The PDK used here is IHP SG13G2 with a modified .lib file: the timing, capacitance and power values were changed, while the .lef, .gds and wire RC files are unchanged. All results below are for the modified .lib, and differ from what the original PDK gives.

$ cat src/rtl/shift_tx_ctrl.sv
// shift_tx_ctrl: serial transmit controller for an external 8-bit shift register.
// It loads a captured byte into the register and then shifts it out LSB first
// on sout, pulsing done once the frame is complete.
// Optional feature: define SHIFT_TX_PARITY_EN to append an even-parity bit
// after the data bits.
module shift_tx_ctrl (
   input  logic       clk,
   input  logic       rst,
   input  logic       start,
   input  logic [7:0] din,
   input  logic [7:0] q,
   output logic       S_L,
   output logic       s_in,
   output logic [7:0] p_in,
   output logic       sout,
   output logic       busy,
   output logic       done
);

   localparam int unsigned CNT_W = 3;

   typedef enum logic [2:0] {
      IDLE  = 3'd0,
      LOAD  = 3'd1,
      SHIFT = 3'd2,
`ifdef SHIFT_TX_PARITY_EN
      PAR   = 3'd3,
`endif
      DONE  = 3'd4
   } state_t;

   state_t             state;
   logic [CNT_W-1:0]   cnt;
   logic               shift_act;   // sout follows q[0] while shifting
   logic               sout_lvl;    // sout level outside SHIFT

   // The serial fill bit is always zero.
   assign s_in = 1'b0;

   // In SHIFT the register's Q[0] is the current bit; otherwise drive the stored level.
   assign sout = shift_act ? q[0] : sout_lvl;

   // FSM, bit counter, captured byte and registered mode/status outputs.
   always_ff @(posedge clk) begin
      if (rst) begin
         state     <= IDLE;
         cnt       <= '0;
         p_in      <= 8'h00;
         S_L       <= 1'b0;
         busy      <= 1'b0;
         done      <= 1'b0;
         shift_act <= 1'b0;
         sout_lvl  <= 1'b1;
      end else begin
         case (state)
            IDLE: begin
               if (start) begin
                  p_in  <= din;
                  state <= LOAD;
                  S_L   <= 1'b1;
                  busy  <= 1'b1;
               end
            end
            LOAD: begin
               cnt       <= '0;
               state     <= SHIFT;
               S_L       <= 1'b0;
               shift_act <= 1'b1;
            end
            SHIFT: begin
               cnt <= cnt + CNT_W'(1);
               if (cnt == CNT_W'(7)) begin
                  shift_act <= 1'b0;
`ifdef SHIFT_TX_PARITY_EN
                  state    <= PAR;
                  sout_lvl <= ^p_in;
`else
                  state    <= DONE;
                  sout_lvl <= 1'b1;
                  done     <= 1'b1;
`endif
               end
            end
`ifdef SHIFT_TX_PARITY_EN
            PAR: begin
               state    <= DONE;
               sout_lvl <= 1'b1;
               done     <= 1'b1;
            end
`endif
            DONE: begin
               state <= IDLE;
               done  <= 1'b0;
               busy  <= 1'b0;
            end
            default: begin
               state     <= IDLE;
               cnt       <= '0;
               S_L       <= 1'b0;
               busy      <= 1'b0;
               done      <= 1'b0;
               shift_act <= 1'b0;
               sout_lvl  <= 1'b1;
            end
         endcase
      end
   end

endmodule

$ cat config.mk
export PLATFORM = ihp-sg13g2
export DESIGN_NAME = shift_tx_ctrl
export DESIGN_NICKNAME = d
export VERILOG_FILES = /design/src/rtl/shift_tx_ctrl.sv
export SDC_FILE = /design/constraint.sdc
export NUM_CORES = 1
export LEC_CHECK = 0
export BUFFER_PORTS_ARGS = -buffer_cell sg13g2_buf_2
export CAP_MARGIN = 30
export CORE_MARGIN = 20
export CORE_UTILIZATION = 35
export CTS_CLUSTER_SIZE = 5
export DETAILED_ROUTE_END_ITERATION = 6
export LIB_FILES = /design/modified/sg13g2_stdcell_typ_1p20V_25C.lib
export PLACE_DENSITY = 0.68
export RECOVER_POWER = 25
export SYNTH_ARGS = -nofsm -noshare
export SYNTH_HDL_FRONTEND = slang
export SYNTH_SLANG_ARGS = --single-unit
export TNS_END_PERCENT = 100
$ cat constraint.sdc
create_clock -name clk -period 1.7 [get_ports clk]
set_input_delay 0.34 -clock clk [delete_from_list [all_inputs] [get_ports clk]]
set_output_delay 0.34 -clock clk [all_outputs]
set_load 0.02 [all_outputs]
$ cat ihp-sg13g2_excerpts/config.mk
# From ihp-sg13g2/config.mk (excerpt)
# The design's config.mk overrides what is set with ?=.
export DONT_USE_CELLS += \
sg13g2_lgcp_1 \
sg13g2_sighold \
sg13g2_slgcp_1 \
sg13g2_dfrbp_2
export MIN_ROUTING_LAYER    ?= Metal2
export MAX_ROUTING_LAYER    ?= Metal5
$ cat ihp-sg13g2_excerpts/tech.lef
# From ihp-sg13g2/lef/sg13g2_tech.lef (excerpt)
LAYER Metal2
  TYPE ROUTING ;
  DIRECTION VERTICAL ;
  PITCH 0.48 ;
  WIDTH 0.20 ;
END Metal2
LAYER Metal3
  TYPE ROUTING ;
  DIRECTION HORIZONTAL ;
  PITCH 0.42 ;
  WIDTH 0.20 ;
END Metal3
LAYER Metal4
  TYPE ROUTING ;
  DIRECTION VERTICAL ;
  PITCH 0.48 ;
  WIDTH 0.20 ;
END Metal4
LAYER Metal5
  TYPE ROUTING ;
  DIRECTION HORIZONTAL ;
  PITCH 0.42 ;
  WIDTH 0.20 ;
END Metal5
# From ihp-sg13g2/lef/sg13g2_stdcell.lef (excerpt)
SITE CoreSite
  CLASS CORE ;
  SIZE 0.48 BY 3.78 ;
END CoreSite
$ cat ihp-sg13g2_excerpts/setRC.tcl
# From ihp-sg13g2/setRC.tcl (excerpt)
# Resistance in kohm and capacitance in pF, per um of wire. Final timing uses extracted values instead.
set_layer_rc -layer Metal2 -resistance 2.53519E-03 -capacitance 1.69121E-04
set_layer_rc -layer Metal3 -resistance 1.54329E-03 -capacitance 1.82832E-04
set_layer_rc -layer Metal4 -resistance 6.31424E-04 -capacitance 1.66454E-04
set_layer_rc -layer Metal5 -resistance 6.84051E-04 -capacitance 8.57431E-05
set_wire_rc -signal -resistance 2.07259E-03 -capacitance 1.73072E-04
set_wire_rc -clock -resistance 2.48603E-03 -capacitance 1.44812E-04
$ cat ihp-sg13g2_excerpts/modified/cells.lib
/* modified .lib (not the original values) */
/* Excerpt of the modified library that the flow read. Cells: for some kinds of gate, the type with
   the most total area after synthesis of the first run. Some cells of the worst setup path after
   synthesis of the first run are included. Delay tables are given for some arcs of that path, cut
   to the rows and columns near its slews and loads. The other tables are samples, cut to their
   first index points. Other cells, attributes and tables are omitted. */
/* /design/modified/sg13g2_stdcell_typ_1p20V_25C.lib (modified) */
library (sg13g2_stdcell_typ_1p20V_25C) {
  delay_model : table_lookup;
  capacitive_load_unit (1,pf);
  leakage_power_unit : "1pW";
  time_unit : "1ns";
  voltage_unit : "1V";
  nom_voltage : 1.2;
  power_lut_template (POWER_7x7ds1) {
    variable_1 : input_transition_time;
    variable_2 : total_output_net_capacitance;
  }
  lu_table_template (TIMING_DELAY_7x7ds1) {
    variable_1 : input_net_transition;
    variable_2 : total_output_net_capacitance;
  }
  power_lut_template (passive_POWER_7x1ds1) {
    variable_1 : input_transition_time;
  }
  cell (sg13g2_a21oi_1) {
    area : 9.072;
    cell_leakage_power : 170.571;
    pin (Y) {
      direction : "output";
      function : "!((A1*A2)+B1)";
      max_capacitance : 0.3;
      timing () {
        related_pin : "A1";
        timing_sense : negative_unate;
        timing_type : combinational;
        cell_rise (TIMING_DELAY_7x7ds1) {
          index_1 ("0.0186, 0.0966");
          index_2 ("0.001, 0.0234, 0.039");
          values ( \
            "0.0440956, 0.167981, 0.252612", \
            "0.0682889, 0.198492, 0.283522" \
          );
        }
      }
      internal_power () {
        related_pin : "B1";
        rise_power (POWER_7x7ds1) {
          index_1 ("0.0186, 0.0966, 0.174");
          index_2 ("0.001, 0.0234");
          values ( \
            "0.0025355, 0.00304138", \
            "0.00246829, 0.00276001", \
            "0.0026424, 0.00267346" \
          );
        }
      }
    }
    pin (A1) {
      direction : "input";
      capacitance : 0.00265225;
    }
    pin (A2) {
      direction : "input";
      capacitance : 0.00268355;
    }
    pin (B1) {
      direction : "input";
      capacitance : 0.0025329;
    }
  }
  cell (sg13g2_and2_1) {
    area : 9.072;
    cell_leakage_power : 261.459;
    pin (X) {
      direction : "output";
      function : "(A*B)";
      max_capacitance : 0.3;
      timing () {
        related_pin : "A";
        timing_sense : positive_unate;
        timing_type : combinational;
        cell_rise (TIMING_DELAY_7x7ds1) {
          index_1 ("0.0186, 0.0966, 0.174");
          index_2 ("0.001, 0.0234, 0.039");
          values ( \
            "0.0643086, 0.13103, 0.173421", \
            "0.0955326, 0.163198, 0.205516", \
            "0.116023, 0.184489, 0.227027" \
          );
        }
      }
    }
    pin (A) {
      direction : "input";
      capacitance : 0.00200862;
    }
    pin (B) {
      direction : "input";
      capacitance : 0.00200353;
    }
  }
  cell (sg13g2_buf_1) {
    area : 7.2576;
    cell_leakage_power : 222.84;
    pin (X) {
      direction : "output";
      function : "A";
      max_capacitance : 0.3;
      timing () {
        related_pin : "A";
        timing_sense : positive_unate;
        timing_type : combinational;
        cell_rise (TIMING_DELAY_7x7ds1) {
          index_1 ("0.0186, 0.0966");
          index_2 ("0.001, 0.0234");
          values ( \
            "0.0586471, 0.136072", \
            "0.0979097, 0.176089" \
          );
        }
      }
    }
    pin (A) {
      direction : "input";
      capacitance : 0.00248973;
    }
  }
  cell (sg13g2_dfrbpq_1) {
    area : 48.9888;
    cell_leakage_power : 1174.19;
    pin (Q) {
      direction : "output";
      function : "IQ";
      max_capacitance : 0.3;
      timing () {
        related_pin : "CLK";
        timing_sense : non_unate;
        timing_type : rising_edge;
        cell_rise (TIMING_DELAY_7x7ds1) {
          index_1 ("0.0186, 0.0966, 0.174");
          index_2 ("0.001, 0.0234");
          values ( \
            "0.126613, 0.17946", \
            "0.157045, 0.210359", \
            "0.177837, 0.231053" \
          );
        }
      }
    }
    pin (CLK) {
      direction : "input";
      capacitance : 0.00216035;
      internal_power () {
        rise_power (passive_POWER_7x1ds1) {
          index_1 ("0.0186, 0.0966, 0.174");
          values ( \
            "0.0111573, 0.0107671, 0.0107938" \
          );
        }
      }
    }
    pin (D) {
      direction : "input";
      capacitance : 0.0011073;
    }
    pin (RESET_B) {
      direction : "input";
      capacitance : 0.00396759;
    }
    ff (IQ,IQN) {
      clear : "RESET_B'";
      clocked_on : "CLK";
      next_state : "D";
    }
  }
  cell (sg13g2_inv_1) {
    area : 5.4432;
    cell_leakage_power : 94.5048;
    pin (Y) {
      direction : "output";
      function : "!(A)";
      max_capacitance : 0.3;
      timing () {
        related_pin : "A";
        timing_sense : negative_unate;
        timing_type : combinational;
        cell_rise (TIMING_DELAY_7x7ds1) {
          index_1 ("0.0186, 0.0966");
          index_2 ("0.001, 0.0234");
          values ( \
            "0.0289962, 0.119705", \
            "0.0561651, 0.179604" \
          );
        }
      }
    }
    pin (A) {
      direction : "input";
      capacitance : 0.00229396;
    }
  }
  cell (sg13g2_mux2_1) {
    area : 18.144;
    cell_leakage_power : 480.361;
    pin (X) {
      direction : "output";
      function : "(!S*A0)+(S*A1)";
      max_capacitance : 0.3;
      timing () {
        related_pin : "A0";
        timing_sense : positive_unate;
        timing_type : combinational;
        cell_rise (TIMING_DELAY_7x7ds1) {
          index_1 ("0.0186, 0.0966, 0.174");
          index_2 ("0.001, 0.0234");
          values ( \
            "0.080873, 0.153164", \
            "0.117227, 0.189858", \
            "0.141965, 0.215511" \
          );
        }
      }
    }
    pin (A0) {
      direction : "input";
      capacitance : 0.00300299;
    }
    pin (A1) {
      direction : "input";
      capacitance : 0.00311538;
    }
    pin (S) {
      direction : "input";
      capacitance : 0.00545433;
    }
  }
  cell (sg13g2_nand2b_1) {
    area : 9.072;
    pin (Y) {
      direction : "output";
      function : "!(!A_N*B)";
      max_capacitance : 0.3;
      timing () {
        related_pin : "A_N";
        timing_sense : positive_unate;
        timing_type : combinational;
        cell_fall (TIMING_DELAY_7x7ds1) {
          index_1 ("0.0186, 0.0966");
          index_2 ("0.001, 0.0234");
          values ( \
            "0.0858309, 0.2174", \
            "0.129956, 0.262337" \
          );
        }
      }
    }
    pin (A_N) {
      direction : "input";
      capacitance : 0.00255609;
    }
    pin (B) {
      direction : "input";
      capacitance : 0.00344892;
    }
  }
  cell (sg13g2_nand3_1) {
    area : 9.072;
    cell_leakage_power : 128.162;
    pin (Y) {
      direction : "output";
      function : "!(A*B*C)";
      max_capacitance : 0.3;
      internal_power () {
        related_pin : "C";
        rise_power (POWER_7x7ds1) {
          index_1 ("0.0186, 0.0966");
          index_2 ("0.001, 0.0234, 0.039");
          values ( \
            "0.00388838, 0.00390808, 0.00384259", \
            "0.00353736, 0.00373168, 0.0037221" \
          );
        }
      }
    }
    pin (A) {
      direction : "input";
      capacitance : 0.00328294;
    }
    pin (B) {
      direction : "input";
      capacitance : 0.00343082;
    }
    pin (C) {
      direction : "input";
      capacitance : 0.00339625;
    }
  }
  cell (sg13g2_nor2b_1) {
    area : 9.072;
    cell_leakage_power : 211.018;
    pin (Y) {
      direction : "output";
      function : "!(A+!B_N)";
      max_capacitance : 0.3;
      timing () {
        related_pin : "A";
        timing_sense : negative_unate;
        timing_type : combinational;
        cell_rise (TIMING_DELAY_7x7ds1) {
          index_1 ("0.0186, 0.0966");
          index_2 ("0.001, 0.0234");
          values ( \
            "0.0441525, 0.21011", \
            "0.0728176, 0.2542" \
          );
        }
      }
    }
    pin (A) {
      direction : "input";
      capacitance : 0.00254343;
    }
    pin (B_N) {
      direction : "input";
      capacitance : 0.00197136;
    }
  }
  cell (sg13g2_o21ai_1) {
    area : 9.072;
    cell_leakage_power : 184.894;
    pin (Y) {
      direction : "output";
      function : "!((A1+A2)*B1)";
      max_capacitance : 0.3;
      timing () {
        related_pin : "A1";
        timing_sense : negative_unate;
        timing_type : combinational;
        cell_rise (TIMING_DELAY_7x7ds1) {
          index_1 ("0.0186, 0.0966");
          index_2 ("0.001, 0.0234, 0.039");
          values ( \
            "0.0594889, 0.199028, 0.294576", \
            "0.08486, 0.227868, 0.323668" \
          );
        }
      }
    }
    pin (A1) {
      direction : "input";
      capacitance : 0.00273096;
    }
    pin (A2) {
      direction : "input";
      capacitance : 0.00270589;
    }
    pin (B1) {
      direction : "input";
      capacitance : 0.0025998;
    }
  }
  cell (sg13g2_or2_1) {
    area : 9.072;
    cell_leakage_power : 248.173;
    pin (X) {
      direction : "output";
      function : "(A+B)";
      max_capacitance : 0.3;
      timing () {
        related_pin : "A";
        timing_sense : positive_unate;
        timing_type : combinational;
        cell_rise (TIMING_DELAY_7x7ds1) {
          index_1 ("0.0186, 0.0966");
          index_2 ("0.001, 0.0234");
          values ( \
            "0.0856774, 0.185958", \
            "0.142166, 0.243243" \
          );
        }
      }
    }
    pin (A) {
      direction : "input";
      capacitance : 0.00229594;
    }
    pin (B) {
      direction : "input";
      capacitance : 0.00213632;
    }
  }
  cell (sg13g2_tiehi) {
    area : 7.2576;
    cell_leakage_power : 124.261;
    pin (L_HI) {
      direction : "output";
      function : "1";
    }
  }
}
(results with the modified .lib)
**Word-level counts from Yosys, hierarchy flattened**

Index checks and enable logic that the tools add are counted.

- $add $sub $neg: 1
- $mul: 0
- Div/mod/pow operators: 0
- Order comparisons: 0
- Equal/unequal tests: 6
- Shift-type cells: 0
- Mux-type cells: 13
- Bitwise logic cells: 5
- Reduce and logical (&&, ||, !) cells: 13

Operators with widths:

| operator | number |
|---|---|
| 2-bit AND reduction | 7 |
| 3-bit case mux with 3 select lines | 1 |
| 1-bit case mux with 2 select lines | 4 |
| 2-bit OR reduction | 4 |
| 3-bit == test (second input constant) | 2 |
| 3-bit 2-to-1 mux | 2 |
| 3-bit case mux with 2 select lines | 1 |
| 1-bit inverter | 5 |
| 1-bit 2-to-1 mux | 4 |
| 2-bit != test (second input constant) | 2 |
| 3-bit by 1-bit adder with 3-bit output (second input constant) | 1 |
| 3-bit by 1-bit == test with 1-bit output (second input constant) | 1 |
| 3-bit by 2-bit == test with 1-bit output (second input constant) | 1 |
| 3-bit logical NOT | 1 |
| 1-bit case mux with 3 select lines | 1 |
| 3-bit OR reduction | 1 |

- Register bits: 19
- Latch bits: 0
- Bits in writable memories: 0
- ROM bits: 0
- Bits of input ports: 19
- Output and inout port bits: 13
- Word-level logic and storage cells: 46
- Memories: 0

**Depth between registers and ports, before layout**

Gate-level depths: netlist of the first run.

- Depth after elaboration: 4
- Depth in mapped cells: 4
- Gate-level depth less buffers: 3

**Least setup slack after synthesis of the first run**

OpenSTA, ideal clock, no wires.

- Kind: in2out
- From: input port q[0]
- To: output port sout
- Arrival: 0.527 ns
- Required time: 1.360 ns
- Setup slack: 0.833 ns
- Stages: 1
- Path buffers: 0
- Cells stage by stage: nand2b_1

- Longest elaborated chain between the ends: 1

RTL lines:

| item | line | text |
|---|---|---|
| start: declaration | 11 | `input logic [7:0] q,` |
| 1-bit 2-to-1 mux | 41 | `assign sout = shift_act ? q[0] : sout_lvl;` |
| end: declaration | 15 | `output logic sout,` |

No other way between the ends.

**Worst setup path after layout of the first run**

- From: register state[2]
- To: register p_in[4]

- Longest elaborated chain between the ends: 2

RTL lines:

| item | line | text |
|---|---|---|
| start: declaration | 32 | `state_t state;` |
| start signal: assignment | 46 | `state <= IDLE;` |
| start signal: assignment | 59 | `state <= LOAD;` |
| start signal: assignment | 66 | `state <= SHIFT;` |
| 3-bit logical NOT | 55 | `case (state)` |
| 2-bit AND reduction (no line) | n/a |  |
| end signal: assignment | 58 | `p_in <= din;` |
| end: declaration | 14 | `output logic [7:0] p_in,` |

No other way between the ends.
A chain may end at the register's enable or synchronous reset.

**Cells and area after synthesis of the first run, for the excerpt's cell types**

Instances and area:

| cell | number | area (um^2) |
|---|---|---|
| dfrbpq_1 | 18 | 881.8 |
| a21oi_1 | 15 | 136.1 |
| nand3_1 | 11 | 99.8 |
| o21ai_1 | 11 | 99.8 |
| nand2b_1 | 5 | 45.4 |
| or2_1 | 5 | 45.4 |
| nor2b_1 | 3 | 27.2 |
| buf_1 | 3 | 21.8 |
| mux2_1 | 1 | 18.1 |
| inv_1 | 2 | 10.9 |
| and2_1 | 1 | 9.1 |
| tiehi | 1 | 7.3 |
| other types (10) | 16 | 146.9 |
| all cells | 92 | 1549.5 |

**Worst setup path after synthesis of the first run, arc by arc**

OpenSTA, ideal clock, no wires.

- Kind: in2out
- Arrival at the input port: 0.3400 ns

Arc by arc:

| cell | timing arc | edge in and out | slew at the input (ns) | fanout | load capacitance (pF) | arc delay (ns) | output arrival (ns) |
|---|---|---|---|---|---|---|---|
| nand2b_1 | A_N->Y | fall->fall | 0.0000 | 1 | 0.0200 | 0.1867 | 0.5267 |

- Arrival: 0.5267 ns
- Required time: 1.3600 ns
- Setup slack: 0.8333 ns

(results with the modified .lib)
==> results, run 1 <==
- The max-fanout violation count is 0.
- The worst hold path belongs to the class flip-flop to flip-flop.
- The number of detailed-routing iterations run before antenna repair is 4.
- Counting instances in the post-synthesis netlist gives the leading cell types as 18 x dfrbpq_1, 15 x a21oi_1, 11 x nand3_1, 11 x o21ai_1.
- The die covers 0.0113 sq mm.
- The worst ir drop on vdd is 0.00259 V.
- The design area is 0.00195 sq mm.
- In this run the vertical extent of the chip is 107 microns.
- The clock latency on the worst-skew pair is 0.24 ns.
- The worst hold path depth is 2.
- The stage delay of the slowest cell on the critical path is 0.21 ns.
- Cells with a size suffix above 1 make up 19.1% of the layout.
- The floorplan die width is 107 microns.
- The final route contains 743 vias.
- The cell depth of the worst setup path is 5.
- The number of antenna violations at the first check in global routing is 0.
- Prior to clock tree synthesis, the placed netlist has a worst setup slack of 0.446 ns.
- dfrbpq_1 takes more of the synthesized area than any other cell.
- The most numerous cell type found on the critical path is buf_1.
- The placed wire-length estimate is 2390 microns.
- The family with the most delay on the worst path is buffers and inverters.
- Total power for the finished layout comes to 0.000914 W.
- In this run the post-CTS setup repair buffer count came out at 0.
- The share of the synthesized area in the top cell type is 56.9%.
- The final weighted congestion in routability-driven placement is 0.530.
- The number of max-cap violations is 0.
- TritonCTS built the clock tree.
- By area the synthesized netlist is led by dfrbpq_1 57%, a21oi_1 8.8%, nand3_1 6.4%, o21ai_1 6.4%, nand2b_1 2.9%.
- Global routing used 4.15% of the available tracks across all layers.
- The cts-stage hold buffer count is 0.
- The critical path contains buffers and inverters numbering 2 combined.
- The source of the critical timing path is state[2].
- The pin count of the biggest net entering global routing is 9.
- The total of buffers placed on input and output ports is 23.
- The number of hold violations in the final report came to 0.
- STA classifies the critical path startpoint as a flip-flop.
- The maximum level of the CTS H-tree is 2.
- The post-route setup TNS is 0 ns.
- The net count of the finished layout is 160.
- The final antenna-violating net count is 0.
- The post-synthesis area per instance is 16.8 sq um.
- The total overflow left after global routing is 0.
- In this run the worst setup path terminates at p_in[4].
- The slowest library cell on the worst path is or2_1.
- The number of instances in the synthesized netlist is 92.
- Measured against its own limit, the worst slew margin works out to 82.3%.
- After detailed routing, the average wire length per cell comes to 21.7 microns.
- The I/O pin total is 32.
- The cell row count is 16.
- The buffer depth of the longest clock path is 2.
- The layout has 261 filler cells.
- Clock tree synthesis found a total of 18 sinks.
- Setup repair after global routing left no endpoint under its margin.
- The critical path in this run is classified as flip-flop to flip-flop.
- The cell area that synthesis handed to floorplanning was 0.00155 sq mm.
- The post-route DRC violation count is 0.
- Dividing the detail-routed via count by the number of cells gives 5.27.
- The flow ran to the end, and the final reports show no timing, DRC or antenna violations.
- The end of the worst register-to-register path is p_in[4].
- After clock tree synthesis, the clock-pin slew on the worst setup and hold paths is 0.06 ns.
- The number of clock buffers inserted by TritonCTS is 5.
- The number of cells on the worst reg-to-reg path is 5.
- The ratio of final minimum period to clock period is 60.9%.
- The most used flip-flop cell after synthesis is dfrbpq_1.
- The cell sitting at the root of the clock tree is a buf_2.
- For this run, the number of Yosys warnings is 1.
- The wire length after detailed routing is 3050 microns.
- The measured slew at the worst slew-check pin is 0.443 ns.
- The Metal2 layer wirelength in the final routing is 1690 microns.
- The worst-case setup margin in the final layout is 0.665 ns.
- The highest fanout seen on the critical path is 7.
- The initial utilization of the core area, before any placement, comes to 38.7%.
- The number of well taps is 0.
- The areal power density over the cells is 470 mW/mm^2.
- For this block, the initial DRC count from the detailed router was 45.
- Among all cell types in the netlist, the one instantiated most often is dfrbpq_1.
- Data on the critical path is required at its endpoint by 1.84 ns.
- The clock arrives with 0.00328 ns of skew.
- The number of gates resized after CTS was 0.
- The reg-to-reg startpoint is state[2].
- At the worst endpoint, the arrival time is 1.17 ns.
- The number of max-slew violations in the final report was 0.
- The clock period minus worst slack is 1.04 ns.
- The synthesized design contains 18 register bits.
- Summing all placed instances gives a cell area of 0.00189 sq mm.
- The leakage component of the power is 278 nW.
- In this run the standard cell core region covers 0.00401 sq mm.
- Timing would allow up to 966 MHz.
- The multi-input combinational cell area is 611 sq um.
- After synthesis, flip-flops and latches occupy 56.9% of the total area.
- The number of endpoints failing setup at the final stage is 0.
- Relative to the synthesized area, the layout overhead comes to 25.6%.
- The footprint of the flip-flops and latches is 882 sq um.
- Synthesis instantiated 22 different standard cells from the library.
- The length of routed Metal3 wiring is 1360 microns.
- STA classifies the critical path endpoint as a flip-flop.
- Traced cell by cell, the critical path runs through buf_1, or2_1, buf_1, o21ai_1, a21oi_1.
- The via count of the first global-routing pass is 802.
- The routed length on Metal4 is 2 microns.
- For flop-to-flop paths, the worst setup slack is 0.66 ns.
- The antenna diode instance count is 0.
- The first global-routing pass estimated 4810 microns of wire.
-- layer usage --
| layer | GRT usage, % | share of wire [%] | vias up |
|---|---|---|---|
| Metal5 | 0 | 0 | - |
| Metal4 | 0 | 0.065 | 0 |
| Metal3 | 6.49 | 44 | 2 |
| Metal2 | 10.6 | 55 | 330 |
| Metal1 | - | - | 411 |
-- cells by family after synthesis --
| group | share of synthesized area [%] |
|---|---|
| multiplexers | 1.17 |
| flip-flops | 56.9 |
| buffers and inverters | 2.69 |
| AO/OA/AOI/OAI | 16.9 |
| AND/OR/NAND/NOR | 21.4 |
| other | 0.937 |
-- how the worst min path moves through the flow --
stage                     startpoint       to  slack, ns
after global placement       p_in[7]  p_in[7]       0.24
after floorplan               cnt[2]   cnt[2]       0.24
after global routing             rst  p_in[0]       0.25
after detailed placement     p_in[1]  p_in[1]       0.24
final                        p_in[1]  p_in[1]       0.26
after CTS                        rst  p_in[0]       0.26
-- registers in the layout, summed over array words and instances (netlist names) --
signal,cells
shift_act,1
p_in,8
busy,1
done,1
S_L,1
cnt,3
state,3
-- area by class of cell --
type,instances,area share [%]
Clock inverter,2,0.559
Multi-Input combinational cell,66,31.4
Tie cell,19,7.08
Timing Repair Buffer,29,12.8
Sequential cell,18,45.3
Clock buffer,5,2.33
Inverter,2,0.559
-- worst register-to-register path, stage delays in order (launching register included) --
cell,delay [ns]
dfrbpq_1,0.20
buf_1,0.16
or2_1,0.21
buf_1,0.20
o21ai_1,0.09
a21oi_1,0.08
-- per-stage QoR --
stage	hold slack [ns]	cells	utilization, %
3_5_place_dp	0.242	134	47.3
4_1_cts	0.256	141	48.7
6_report	0.256	141	48.6
5_1_grt	0.251	141	48.6
2_1_floorplan	0.239	109	-
3_3_place_gp	0.240	134	47.3
-- power by group --
part | internal, W | total, W | switching, W
sequential | 0.000606 | 0.000618 | 0.0000121
clock | 0.000102 | 0.000187 | 0.0000845
combinational | 0.0000572 | 0.000109 | 0.0000520
total | 0.000766 | 0.000914 | 0.000149
-- cell usage in the layout, fill, tap and decap left out, drive strengths merged --
master  Yosys  routed
a21oi      15      15
a221oi      1       1
a22oi       1       1
and2        1       1
buf         4      34
dfrbpq     18      18
inv         2       4
mux2        1       1
nand2       4       4
nand2b      5       5
nand3      11      11
nand3b      1       1
nor2        4       4
nor2b       3       3
nor3        2       2
o21ai      11      11
or2         5       5
or3         1       1
tiehi       1      18
tielo       1       1
No activity file was read; power rests on OpenSTA's default activity.
==> run 2, diff against run 1 <==
- ABC_AREA: not set -> 1
- clock period: 1.7 -> 1 ns (I/O delays scaled with it)
(results with the modified .lib)
==> run 2 against run 1 <==
  * Critical path depth increased by 1
  * Worst hold slack got worse by 0.10 ns
  * Final area increased by 3.0%
  * Critical path type unchanged
  * Largest power group unchanged
  * Clock power increased by 67%
  * Worst setup slack got worse by 0.58 ns
  * Combinational power increased by 130%
==> results, run 2 <==
- The final routed wire length divided by cell count is 18.1 microns.
- The critical path endpoint category is a flip-flop.
- After clock tree synthesis, the clock-pin slew on the worst setup and hold paths is 0.06 ns.
- The global-route wire length before repair is 4100 microns.
- Setup violations remaining at the end of the flow were counted as 0.
- In this run, post-CTS hold repair placed 0 buffers.
- The total of buffers placed on input and output ports is 23.
- The floorplan step set the die width to 107 microns.
- p_in holds more flip-flops than any other register.
- The number of instances in the synthesized netlist is 91.
- The worst ir drop on vdd is 0.00513 V.
- Along the worst path, the maximum fanout reaches 8.
- For this design the static power due to leakage is 278 nW.
- The max-fanout violation count was 0.
- The run finished with clean final reports.
- The register with the most flip-flops in the layout has 8 of them.
- The number of max-slew violations in the final report is 0.
- The tool flagged a number of max-cap violations equal to 0.
- Leaving out fill and tap cells, the most frequent cell in the layout is buf_2.
- Cells with a size suffix above 1 make up 27.3% of the layout.
- Setup repair after global routing could not meet its margin everywhere.
- The worst setup skew after layout is 0.00468 ns.
- STA puts the critical path data required time at 1.13 ns.
- Once detail routing completed, the nets flagged for antenna violations numbered 0.
- The post-placement setup slack is 0.0579 ns.
- For this run the aggregate overflow at the end of global routing stands at 0.
- The via count of the first global-routing pass was 652.
- The worst-case setup margin in the final layout is 0.0892 ns.
- The total of flip-flops plus latches after synthesis is 18.
- The worst endpoint data arrival time is 1.04 ns.
- The top cell types in the final layout, fill and taps aside, are 23 x buf_2, 20 x inv_1, 18 x tiehi.
- The root buffer cell chosen for the clock tree is buf_2.
- Once placement finished, the instance area stood at 0.00191 sq mm.
- The number of clock sinks seen by CTS is 18.
- The maximum clock frequency is 1100 MHz.
- No sink is reached through more buffers than the 2 on the longest clock path.
- 32 I/O pins were placed.
- Averaged over all synthesized cells, the footprint is 17.1 sq um.
- After the first detailed-routing iteration, the DRC count stood at 18.
- After routing the design area is 0.00200 sq mm.
- For this run, the number of Yosys warnings is 1.
- The clock period minus worst slack is 0.911 ns.
- The number of antenna violations at the first check in global routing is 0.
- After synthesis, the cell types taking the most area are dfrbpq_1 57%, o21ai_1 9.3%, a21oi_2 8.4%, inv_1 6.3%, nor2_1 4.2%.
- The kind of launch point of the worst setup path is a flip-flop.
- Of all cell types, the one taking the most synthesized area is dfrbpq_1.
- The measured slew at the worst slew-check pin is 0.182 ns.
- The setup path with the least slack is of type flip-flop to flip-flop.
- The number of detailed-routing iterations run before antenna repair is 4.
- The placed wire-length estimate is 2120 microns.
- The count of cell types in the netlist is 18.
- The post-route setup TNS is 0 ns.
- The floorplan step defined a die boundary enclosing 0.0114 sq mm.
- The congestion estimate from routability-driven global placement came to 0.516.
- The TritonCTS clock tree is built.
- The flow inserted 0 tap cells.
- After layout, the worst path uses 91.1% of the clock period.
- Counting the buffers created by CTS gives 5.
- The number of hold violations in the final report is 0.
- In the global route stage, overall resource usage came out at 3.59%.
- The area of the mapped netlist is 0.00156 sq mm.
- From synthesis to final layout, the design area changed by 28.5%.
- The total area inside the core boundary comes to 0.00401 sq mm.
- The clock latency on the worst-skew pair is 0.22 ns.
- At the end of the flow, the number of nets in the layout was 162.
- In this run the power density over the cells is 806 mW/mm^2.
- Hold is met by 0.152 ns.
- The largest registers in the layout are p_in: 8 flops, cnt: 3 flops, state: 3 flops.
- The most used flip-flop cell after synthesis is dfrbpq_1.
- The starting utilization of the core area is 38.9%.
- The antenna diode instance count is 0.
- The initialized floorplan defines 16 standard-cell rows.
- The share of the yosys chip area belonging to registers is 56.5%.
- The worst slew margin relative to its limit is 92.7%.
- The wire length after detailed routing is 2580 microns.
- The total via count after detailed routing is 655.
- The pin count of the biggest net entering global routing is 9.
- The total of fill cells in the finished design is 251.
- In the routed design, unresolved DRC markers number 0.
- The floorplan die height is 107 microns.
- CTS built an H-tree with a depth of 2.
- After detailed routing, the number of vias per cell comes to 4.58.
- Ranked by instance count, the synthesized netlist is headed by 18 x dfrbpq_1, 18 x inv_1, 16 x o21ai_1.
- The worst hold path belongs to the class primary input to flip-flop.
- The top cell type by area accounts for 56.5% of the synthesized area.
run 2: changes by cell type after synthesis, moves of 2 or more:
cell	delta
inv_1	+16
a21oi_1	-11
nand3_1	-10
a21oi_2	+9
nor2_1	+6
o21ai_1	+5
or2_1	-5
nand2b_1	-4
and3_1	+3
nor2b_1	-3
nand2_1	-2
nor3_1	-2
run 2: layout make-up:
type	instances	area, sq um	area share (%)
Sequential cell	18	885	44.2
Multi-Input combinational cell	49	492	24.5
Timing Repair Buffer	32	336	16.7
Tie cell	19	138	6.88
Inverter	18	98.0	4.89
Clock buffer	5	45.4	2.26
Clock inverter	2	10.9	0.543
run 2: final timing paths:
path / start / to / slack (ns) / depth (start not counted)
worst max-delay path: state[0] / p_in[2] / 0.09 / 6
worst min-delay path: rst / busy / 0.15 / 2
worst max register to register: state[0] / p_in[2] / 0.09 / 6
worst min register to register: busy / busy / 0.26 / 2
run 2: timing repair:
action	CTS	global route
setup endpoints to repair	0	4
resized for setup	0	3
setup buffers	0	3
run 2: critical path, cell delays in order, from the launching register on:
cell and delay, ns:
dfrbpq_2 0.16, nor2_2 0.08, nand3_1 0.18, buf_8 0.16
buf_16 0.09, o21ai_1 0.11, a21oi_2 0.04
run 2: cell families (layout without fill, tap and decap cells):
logic type	after synthesis	in the layout	synth area share, %
other cells	2	19	0.930
buf+inv	22	57	11.0
compound gates	30	30	20.7
flops	18	18	56.5
simple gates	19	19	10.8
run 2: per-stage QoR:
stage	util (%)	power, W	std cells
after global routing	50.0	0.00168	143
after global placement	47.7	0.00130	133
final	50.0	0.00162	143
after detailed placement	47.7	0.00131	133
after floorplan	-	0.00121	108
after CTS	49.1	0.00162	140
run 2: report_power, final:
group | switching [W] | internal, W
clock | 0.000138 | 0.000174
sequential | 0.0000160 | 0.00104
combinational | 0.000108 | 0.000139
run 2: per-layer routing:
metal	up-vias	track usage, %	wire length (microns)
Metal1	388	-	-
Metal2	258	9.27	1410
Metal3	9	5.54	1140
Metal4	0	0	41
Metal5	-	0	0
==> run 3, diff against run 2 <==
- clock period: 1 -> 1.2 ns (I/O delays scaled with it)
(results with the modified .lib)
==> run 3 against run 2 <==
  * Utilization down 2.4 points
  * Largest power group unchanged
  * Worst setup slack better by 0.18 ns
  * Clock skew down 0.00079 ns
  * Final area down 4.7%
  * Critical path type unchanged
  * Non-clock buffer count down 3
  * Register-to-register slack better by 0.18 ns
  * Largest cell class unchanged
  * Global-route usage down 0.23 points
==> results, run 3 (synthesis gave the netlist of run 2 again) <==
- More flip-flops sit in one register than any other, and that register is p_in.
- The post-CTS setup buffer count is 0.
- The total via count after detailed routing is 628.
- Detailed routing placed a total of 1100 microns of wire on Metal3.
- The worst endpoint data arrival time is 1.07 ns.
- The measured slew at the worst slew-check pin is 0.185 ns.
- Global routing used 3.36% of the available tracks across all layers.
- The wire length after detailed routing is 2420 microns.
- The initial utilization of the core area, before any placement, comes to 38.9%.
- Of the available clock period, the critical path in the final layout requires 77.7%.
- The largest registers in the layout are p_in: 8 flops, cnt: 3 flops, state: 3 flops.
- The tree is rooted in a buf_2.
- The die is 107 microns wide.
- Leaving out fill and tap cells, the most frequent cells in the layout are 24 x buf_2, 20 x inv_1, 18 x dfrbpq_1, 18 x tiehi, 16 x o21ai_1.
- The layout has 254 filler cells.
- The post-route DRC violation count is 0.
- The clock latency on the worst-skew pair is 0.23 ns.
- The register with the most flip-flops in the layout has 8 of them.
- The total of buffers placed on input and output ports is 23.
- The footprint of the flip-flops and latches is 882 sq um.
- Entering global routing, the biggest net connects 9 pins.
- Subtracting the final worst setup slack from the clock period gives 0.932 ns.
- The maximum level of the CTS H-tree is 2.
- The number of gates resized after CTS was 0.
- Across the run, the number of max-cap violations was 0.
- The commonest non-fill, non-tap cell in the layout is buf_2.
- Counting the buffers created by CTS gives 5.
- In this run the power density over the cells is 681 mW/mm^2.
- The initialized floorplan defines 16 standard-cell rows.
- The routed length on Metal4 is 4 microns.
- The number of endpoints failing setup at the final stage is 0.
- The cts-stage hold buffer count is 0.
- The required arrival time at the worst endpoint is 1.34 ns.
- The area growth from synthesis to layout is 22.4%.
- Across all hold checks on the routed design, the worst slack comes to 0.178 ns.
- For this block, wires on Metal2 add up to 1320 microns.
- The die is 107 microns tall.
- The worst setup path is of the flip-flop to flip-flop kind.
- The number of hold violations in the final report came to 0.
- STA classifies the critical path startpoint as a flip-flop.
- Before antenna repair, the detailed router went through 4 iterations.
- Setup repair after global routing left no endpoint under its margin.
- The final antenna-violating net count is 0.
- The critical path endpoint category is a flip-flop.
- In this run the worst path has a maximum fanout of 8.
- Summing all non-filler instances in the final layout gives an area of 0.00191 sq mm.
- Routed signal wires occupy layers up through Metal4.
- The max-fanout violation count is 0.
- The number of antenna violations at the first check in global routing came to 0.
- In this run the tightest slew margin relative to its limit is 92.6%.
- The worst-case IR drop observed on VDD is 0.00374 V.
- TritonCTS built the clock tree.
- The I/O pin total is 32.
- Clock-pin slew was measured on the worst setup and hold paths at 0.06 ns.
- The global-route wire length before repair is 3850 microns.
- The first routing iteration left 26 violations.
- The placed wire-length estimate is 1960 microns.
- At the end of routability-driven placement, the weighted congestion stood at 0.521.
- The total global routing overflow is 0.
- The via density per instance is 4.49.
- The number of clock sinks seen by CTS is 18.
- The number of well taps is 0.
- The antenna diode instance count is 0.
- The multi-input combinational cell area is 492 sq um.
- The buffer depth of the longest clock path is 2.
- The worst setup skew after layout is 0.00388 ns.
- The number of max-slew violations in the final report came to 0.
- After detailed placement, the total cell area comes to 0.00187 sq mm.
- The run finished with clean final reports.
- After detailed routing, the average wire length per cell comes to 17.3 microns.
- The type of the tightest min-delay check is primary input to flip-flop.
- Measured on the finished design, the core utilization comes to 47.7%.
- The area inside the core boundary is 0.00401 sq mm.
- The total die area is 0.0114 sq mm.
- Of the cells placed in the final design, the portion with a size suffix greater than 1 is 25.0%.
- The leakage component of the power is 289 nW.
- At the end of the flow, the number of nets in the layout was 159.
- For the final routed database, the setup TNS stands at 0 ns.
- The via count of the first global-routing pass came to 671.
- For this run, the top clock speed supported by timing is 1070 MHz.
## run 3: changes by cell type in the layout (fill, tap and decap cells not counted)
cell      before  now
buf_1         11   10
dfrbpq_1      16   18
dfrbpq_2       2    0
buf_8          2    0
buf_16         1    0
buf_2         23   24
## run 3: stage by stage
stage,setup slack [ns],power [W],cells
2_1_floorplan,0.400,0.00101,108
3_3_place_gp,0.193,0.00106,133
3_5_place_dp,0.195,0.00106,133
4_1_cts,0.259,0.00132,140
5_1_grt,0.145,0.00136,140
6_report,0.268,0.00130,140
## run 3: final cells by class
cell class | instances | area share, %
flip-flops and latches | 18 | 46.2
tie cells | 19 | 7.22
repair buffers | 29 | 12.8
inverters | 18 | 5.13
multi-input cells | 49 | 25.7
clock inverters | 2 | 0.570
clock buffers | 5 | 2.37
## run 3: critical path, cell delays in order, from the launching register on
cell	delay [ns]
dfrbpq_1	0.17
nor2_2	0.09
nand3_1	0.10
buf_1	0.17
buf_2	0.18
o21ai_1	0.11
a21oi_2	0.04
## run 3: per-layer routing
layer,vias to the layer above,GRT usage [%]
Metal1,385,-
Metal3,2,5.80
Metal2,241,7.88
Metal4,0,0
Metal5,-,0
## run 3: power breakdown
part	internal, W	switching, W
clock	0.000145	0.000117
combinational	0.0000777	0.0000841
sequential	0.000865	0.0000125
total	0.00109	0.000214
## run 3: final timing paths
path	end	cells past startpoint	startpoint	slack (ns)
worst max register to register	p_in[2]	6	state[1]	0.27
worst min register to register	busy	2	busy	0.26
worst min-delay path	busy	2	rst	0.18
worst max-delay path	p_in[2]	6	state[1]	0.27
